==> config.mk <==
export PLATFORM = asap7
export DESIGN_NAME = sha256_stream
export DESIGN_NICKNAME = d
export VERILOG_FILES = /design/src/rtl/sha256_stream.sv
export SDC_FILE = /design/constraint.sdc
export NUM_CORES = 2
export LEC_CHECK = 0
export CORE_ASPECT_RATIO = 0.75
export CORE_UTILIZATION = 45
export CORNER = TC
export CTS_CLUSTER_SIZE = 12
export DETAILED_ROUTE_END_ITERATION = 8
export DONT_BUFFER_PORTS = 1
export PLACE_DENSITY = 0.61
export SYNTH_ARGS = -nofsm -noshare
export SYNTH_HDL_FRONTEND = slang
export SYNTH_SLANG_ARGS = --single-unit
export TNS_END_PERCENT = 20
==> constraint.sdc <==
# times in ps, capacitances in fF
create_clock -name Clk -period 1040 [get_ports Clk]
set_clock_uncertainty 15 [all_clocks]
set_input_delay 208 -clock Clk [delete_from_list [all_inputs] [get_ports Clk]]
set_output_delay 208 -clock Clk [all_outputs]
set_load 1 [all_outputs]
==> src/rtl/sha256_stream.sv <==
// SHA-256/SHA-224 compression engine for pre-padded 512-bit chunks with chaining across blocks.
// Computes ROUNDS_PER_CYCLE rounds per clock and holds the final digest until it is acknowledged.
module sha256_stream #(
    parameter int ROUNDS_PER_CYCLE = 1,
    parameter bit ENABLE_224       = 1'b1
) (
    input  logic         Clk,
    input  logic         Reset,
    input  logic         ChunkValid,
    output logic         ChunkReady,
    input  logic [511:0] Chunk,
    input  logic         ChunkFirst,
    input  logic         ChunkLast,
    input  logic         Mode224,
    output logic         DigestValid,
    input  logic         DigestAck,
    output logic [255:0] Digest,
    output logic         Busy
);
    typedef enum logic [1:0] {S_IDLE, S_HASH, S_FINAL, S_DONE} state_t;

    localparam logic [6:0] STEP     = 7'(ROUNDS_PER_CYCLE);
    localparam logic [6:0] LAST_CNT = 7'(64 - ROUNDS_PER_CYCLE);

    localparam logic [31:0] K [64] = '{
        32'h428a2f98, 32'h71374491, 32'hb5c0fbcf, 32'he9b5dba5, 32'h3956c25b, 32'h59f111f1, 32'h923f82a4, 32'hab1c5ed5,
        32'hd807aa98, 32'h12835b01, 32'h243185be, 32'h550c7dc3, 32'h72be5d74, 32'h80deb1fe, 32'h9bdc06a7, 32'hc19bf174,
        32'he49b69c1, 32'hefbe4786, 32'h0fc19dc6, 32'h240ca1cc, 32'h2de92c6f, 32'h4a7484aa, 32'h5cb0a9dc, 32'h76f988da,
        32'h983e5152, 32'ha831c66d, 32'hb00327c8, 32'hbf597fc7, 32'hc6e00bf3, 32'hd5a79147, 32'h06ca6351, 32'h14292967,
        32'h27b70a85, 32'h2e1b2138, 32'h4d2c6dfc, 32'h53380d13, 32'h650a7354, 32'h766a0abb, 32'h81c2c92e, 32'h92722c85,
        32'ha2bfe8a1, 32'ha81a664b, 32'hc24b8b70, 32'hc76c51a3, 32'hd192e819, 32'hd6990624, 32'hf40e3585, 32'h106aa070,
        32'h19a4c116, 32'h1e376c08, 32'h2748774c, 32'h34b0bcb5, 32'h391c0cb3, 32'h4ed8aa4a, 32'h5b9cca4f, 32'h682e6ff3,
        32'h748f82ee, 32'h78a5636f, 32'h84c87814, 32'h8cc70208, 32'h90befffa, 32'ha4506ceb, 32'hbef9a3f7, 32'hc67178f2
    };
    localparam logic [31:0] IV256 [8] = '{
        32'h6a09e667, 32'hbb67ae85, 32'h3c6ef372, 32'ha54ff53a, 32'h510e527f, 32'h9b05688c, 32'h1f83d9ab, 32'h5be0cd19
    };
    localparam logic [31:0] IV224 [8] = '{
        32'hc1059ed8, 32'h367cd507, 32'h3070dd17, 32'hf70e5939, 32'hffc00b31, 32'h68581511, 32'h64f98fa7, 32'hbefa4fa4
    };

    function automatic logic [31:0] rotr(input logic [31:0] x, input int n);
        return (x >> n) | (x << (32 - n));
    endfunction
    function automatic logic [31:0] big_sigma0(input logic [31:0] x);
        return rotr(x, 2) ^ rotr(x, 13) ^ rotr(x, 22);
    endfunction
    function automatic logic [31:0] big_sigma1(input logic [31:0] x);
        return rotr(x, 6) ^ rotr(x, 11) ^ rotr(x, 25);
    endfunction
    function automatic logic [31:0] small_sigma0(input logic [31:0] x);
        return rotr(x, 7) ^ rotr(x, 18) ^ (x >> 3);
    endfunction
    function automatic logic [31:0] small_sigma1(input logic [31:0] x);
        return rotr(x, 17) ^ rotr(x, 19) ^ (x >> 10);
    endfunction

    state_t        r_state, w_next;
    logic [6:0]    r_cnt;
    logic [31:0]   r_w [16];
    logic [31:0]   r_wk [8];
    logic [31:0]   r_h [8];
    logic          r_mode, r_last, r_chain_valid, r_digest_valid;
    logic [255:0]  r_digest;

    logic          w_accept, w_new_msg, w_mode_in;
    logic [31:0]   w_iv [8];
    logic [31:0]   w_sum [8];
    logic [31:0]   w_w_next [16];
    logic [31:0]   w_wk_next [8];
    logic [31:0]   w_t1, w_t2, w_sched;
    logic [5:0]    w_kidx;
    logic [255:0]  w_digest;

    assign ChunkReady  = Reset && (r_state == S_IDLE);
    assign w_accept    = ChunkValid && ChunkReady;
    assign w_new_msg   = ChunkFirst || !r_chain_valid;
    assign w_mode_in   = Mode224 & ENABLE_224;
    assign DigestValid = r_digest_valid;
    assign Digest      = r_digest;
    assign Busy        = (r_state == S_HASH) || (r_state == S_FINAL);

    // Unrolled round chain; the message schedule slides so W[t] is always window slot 0.
    always_comb begin
        // NOTE: every combinational output gets a default before the loop so no latch is inferred.
        w_w_next  = r_w;
        w_wk_next = r_wk;
        w_t1      = '0;
        w_t2      = '0;
        w_sched   = '0;
        w_kidx    = '0;
        for (int j = 0; j < ROUNDS_PER_CYCLE; j++) begin
            w_kidx = r_cnt[5:0] + 6'(j);
            w_t1 = w_wk_next[7] + big_sigma1(w_wk_next[4])
                 + ((w_wk_next[4] & w_wk_next[5]) ^ (~w_wk_next[4] & w_wk_next[6]))
                 + K[w_kidx] + w_w_next[0];
            w_t2 = big_sigma0(w_wk_next[0])
                 + ((w_wk_next[0] & w_wk_next[1]) ^ (w_wk_next[0] & w_wk_next[2]) ^ (w_wk_next[1] & w_wk_next[2]));
            for (int i = 7; i > 0; i--) w_wk_next[i] = w_wk_next[i-1];
            w_wk_next[4] = w_wk_next[4] + w_t1;
            w_wk_next[0] = w_t1 + w_t2;
            w_sched = small_sigma1(w_w_next[14]) + w_w_next[9] + small_sigma0(w_w_next[1]) + w_w_next[0];
            for (int i = 0; i < 15; i++) w_w_next[i] = w_w_next[i+1];
            w_w_next[15] = w_sched;
        end
    end

    always_comb begin
        w_digest = '0;
        for (int i = 0; i < 8; i++) begin
            w_sum[i] = r_h[i] + r_wk[i];
            w_iv[i]  = w_mode_in ? IV224[i] : IV256[i];
            w_digest[255 - 32*i -: 32] = w_sum[i];
        end
        if (r_mode) w_digest[31:0] = '0;
    end

    always_comb begin
        w_next = r_state;
        case (r_state)
            S_IDLE:  if (w_accept) w_next = S_HASH;
            S_HASH:  if (r_cnt == LAST_CNT) w_next = S_FINAL;
            S_FINAL: w_next = r_last ? S_DONE : S_IDLE;
            S_DONE:  if (DigestAck) w_next = S_IDLE;
            default: w_next = S_IDLE;
        endcase
    end

    always_ff @(posedge Clk) begin
        if (!Reset) r_state <= S_IDLE;
        else        r_state <= w_next;
    end

    always_ff @(posedge Clk) begin
        if (!Reset) begin
            r_cnt          <= '0;
            r_mode         <= 1'b0;
            r_last         <= 1'b0;
            r_chain_valid  <= 1'b0;
            r_digest_valid <= 1'b0;
            r_digest       <= '0;
        end else begin
            case (r_state)
                S_IDLE: if (w_accept) begin
                    r_cnt  <= '0;
                    r_last <= ChunkLast;
                    if (w_new_msg) r_mode <= w_mode_in;
                end
                S_HASH: r_cnt <= r_cnt + STEP;
                S_FINAL: begin
                    r_chain_valid <= 1'b1;
                    if (r_last) begin
                        r_digest       <= w_digest;
                        r_digest_valid <= 1'b1;
                    end
                end
                S_DONE: if (DigestAck) begin
                    r_digest_valid <= 1'b0;
                    r_chain_valid  <= 1'b0;
                end
                default: ;
            endcase
        end
    end

    // NOTE: the schedule window and hash words are only read after a load, so they carry no reset.
    always_ff @(posedge Clk) begin
        case (r_state)
            S_IDLE: if (w_accept) begin
                for (int i = 0; i < 16; i++) r_w[i] <= Chunk[511 - 32*i -: 32];
                for (int i = 0; i < 8; i++) begin
                    if (w_new_msg) r_h[i] <= w_iv[i];
                    r_wk[i] <= w_new_msg ? w_iv[i] : r_h[i];
                end
            end
            S_HASH: begin
                r_w  <= w_w_next;
                r_wk <= w_wk_next;
            end
            S_FINAL: r_h <= w_sum;
            default: ;
        endcase
    end
endmodule

==> out/qor.yml <==
run_status:
  run_status: "finished with violations"
  violations: "slew limit, setup timing"
floorplan:
  rows: 169
  core-area_mm2: 0.00279
  ios: 778
  start_util_pct: 45.3
  die_x_um: 63.2
  die_area_mm2: 0.00303
  die_h_um: 47.9
sta:
  post-route-period-util_pct: 111
  period_needed_ps: 1155
  finalHoldViolCount: 0
  worst_slack_ps: -115
  tightest_slew_ps: 436
  setup_viol_count_final: 16
  max_freq_mhz: 866
  slew_viol_final: 246
  relSlewSlack_pct: -36.3
  rsz0062_at_grt: "true"
synth:
  synth_top_area_share_pct: 29.8
  async_reset_ff_share_pct: 0
  syn-instance-count: 9659
  synthFlopType: "DFFHQNx1"
  syn_area_mm2: 0.00127
  synth.largest_area_cell: "DFFHQNx1"
  yosysUniqueCellTypes: 49
  yosysMostFrequentCell: "DFFHQNx1"
  synth_top_cells_by_area: "DFFHQNx1, OA211x2, XNOR2x2"
  avgSynthCellArea_um2: 0.131
  ys_warn_count: 1
  synth_fp_nets: 10400
  ys_top_cells_by_count: "DFFHQNx1, OA211x2, NAND2x1, INVx1, BUFx2"
  ys_seq_area_share_pct: 29.8
  ys_ff_latch: 1293
placed_design:
  hpwl_um: 31700
  place_area_mm2: 0.00127
  gp_routability_congestion: 0.660
  preCtsSetupSlack_ps: -130
  io_buffers: 0
grt:
  grt.overflow.total: 0
  grt_pass1_wl_um: 56500
  grt_max_degree: 268
  grtUsageTotal_pct: 15.6
  grt_pass1_vias: 80400
routing:
  drc: 0
  drt_wl_total_um: 41500
  route.m3.wl_um: 16300
  wl_m4_um: 7100
  vias: 96200
  first_iter_violations: 3164
  wl_m2_um: 15400
  drt-pass1-iter-count: 5
  viasPerCell: 9.57
  ant_nets: 0
  avgRoutedWirePerCell_um: 4.13
final_layout:
  multi_input_area_um2: 790
  stdcell_area_mm2: 0.00133
  syn2layout_area_growth_pct: 5.19
  n_antenna_cell: 0
  drive_gt1_share_pct: 40.3
  nets: 10200
  seqCellArea_um2: 377
  n_fill_cell: 13400
clock_tree:
  clkLatencyLatePin_ps: 124
  clk_pin_slew_worst_paths_ps: 14
  cts_made_buffers: 117
  cts_max_path_buffers: 3
  cts_tree: "done"
  htreeDepth: 3
  holdBufCountCts: 0
  cts_sinks: 1293
  cts_root_buf: "BUFx16f"
worst_hold_path:
  hold_class: "reg2reg"
  hold_depth: 1
critical_path:
  critPathMaxFanout: 4
  critPathLaunchType: "flop"
  cp_slowest_cell: "FAx1"
  cp_common_cell: "FAx1"
  critical_path.max_stage_delay_ps: 95
  cp_data_required_time_ps: 1127
  endpoint_kind: "flop"
  crit_type: "reg2reg"
  cp.arrival_ps: 1243
  r2r_cells: 34
flow_run:
  cap_viol_max_count: 0
==> registers in the layout, indices dropped and copies added, names as in the netlist <==
register       flops
r_w              512
r_wk             256
r_h              256
r_state            2
r_chain_valid      1
r_cnt              7
r_mode             1
Digest           256
DigestValid        1
r_last             1
==> area by class of cell <==
cell class / instances / share of cell area (%)
Clock buffer: 156 / 4.05
Clock inverter: 7 / 0.278
Inverter: 844 / 2.79
Multi-Input combinational cell: 6683 / 59.4
Sequential cell: 1293 / 28.3
Tap cell: 509 / 1.12
Timing Repair Buffer: 559 / 4.06
==> stage by stage <==
step	setup TNS, ps	instances	hold WS (ps)	util, %
CTS	-458	10000	36.8	47.6
global placement	-683	9868	35.8	45.5
finish	-687	10100	36.4	47.7
floorplan	-521	9659	34.3	-
detailed placement	-839	9868	36.5	45.5
global route	-1086	10100	37.6	47.7
==> cell families after synthesis <==
logic type	after synthesis	synth area share, %
DFF	1293	29.8
buffers and inverters	1683	7.78
xor gates and xnor gates	935	11.9
and+or+nand+nor	1902	13.3
AOI/OAI and AO/OA	3348	30.8
adders and majority gates	498	6.42
==> final timing paths <==
| path | from | end | slack [ps] |
|---|---|---|---|
| max | r_wk[108] | r_wk[254] | -115 |
| min | r_w[23] | r_w[23] | 36 |
| max reg2reg | r_wk[108] | r_wk[254] | -115 |
| min reg2reg | r_w[23] | r_w[23] | 36 |
==> routing by layer <==
layer,up-vias,global-route usage (%)
M4,1399,8.89
M2,53600,38.2
M7,-,0
M5,51,5.70
M1,32700,-
M6,8,0.356
M3,8472,25.2
==> what timing repair did <==
action | 4_1_cts | 5_1_grt
pin swaps | 46 | 22
gates resized for setup | 5 | 3
hold endpoints to repair | 0 | 0
endpoints found under the setup margin | 18 | 26
setup buffers | 15 | 4
==> worst max-delay path: cells and delay by family (launching register included) <==
kind / cells / cell delay (ps)
adders and majority gates: 8 / 381
xor gates and xnor gates: 4 / 131
and+or+nand+nor: 4 / 84
AOI/OAI and AO/OA: 12 / 357
buffers and inverters: 6 / 111
DFF: 1 / 56
==> placed cells by master, fill, tap and decap left out, types with 6 or more instances in the layout <==
master	n
AND2x2	227
AND3x1	109
AND4x1	14
AO211x2	10
AO21x1	493
AO221x1	207
AO222x2	18
AO22x1	48
AO32x1	85
AOI211x1	21
AOI21x1	739
AOI22x1	62
BUFx10	12
BUFx2	38
BUFx24	119
BUFx3	499
BUFx6f	45
CKINVDCx20	6
DFFHQNx1	1286
FAx1	217
INVx1	835
INVx2	6
MAJx2	281
NAND2x1	968
NAND3x1	8
NOR2x1	83
OA211x2	981
OA21x2	360
OA222x2	26
OA22x2	30
OA31x2	14
OAI21x1	157
OAI22x1	77
OR2x2	207
OR3x1	244
OR4x1	23
XNOR2x1	7
XNOR2x2	660
XOR2x2	268
Power is not shown: default switching activity piles up to over one toggle a cycle in this logic, so the estimate is an artifact.
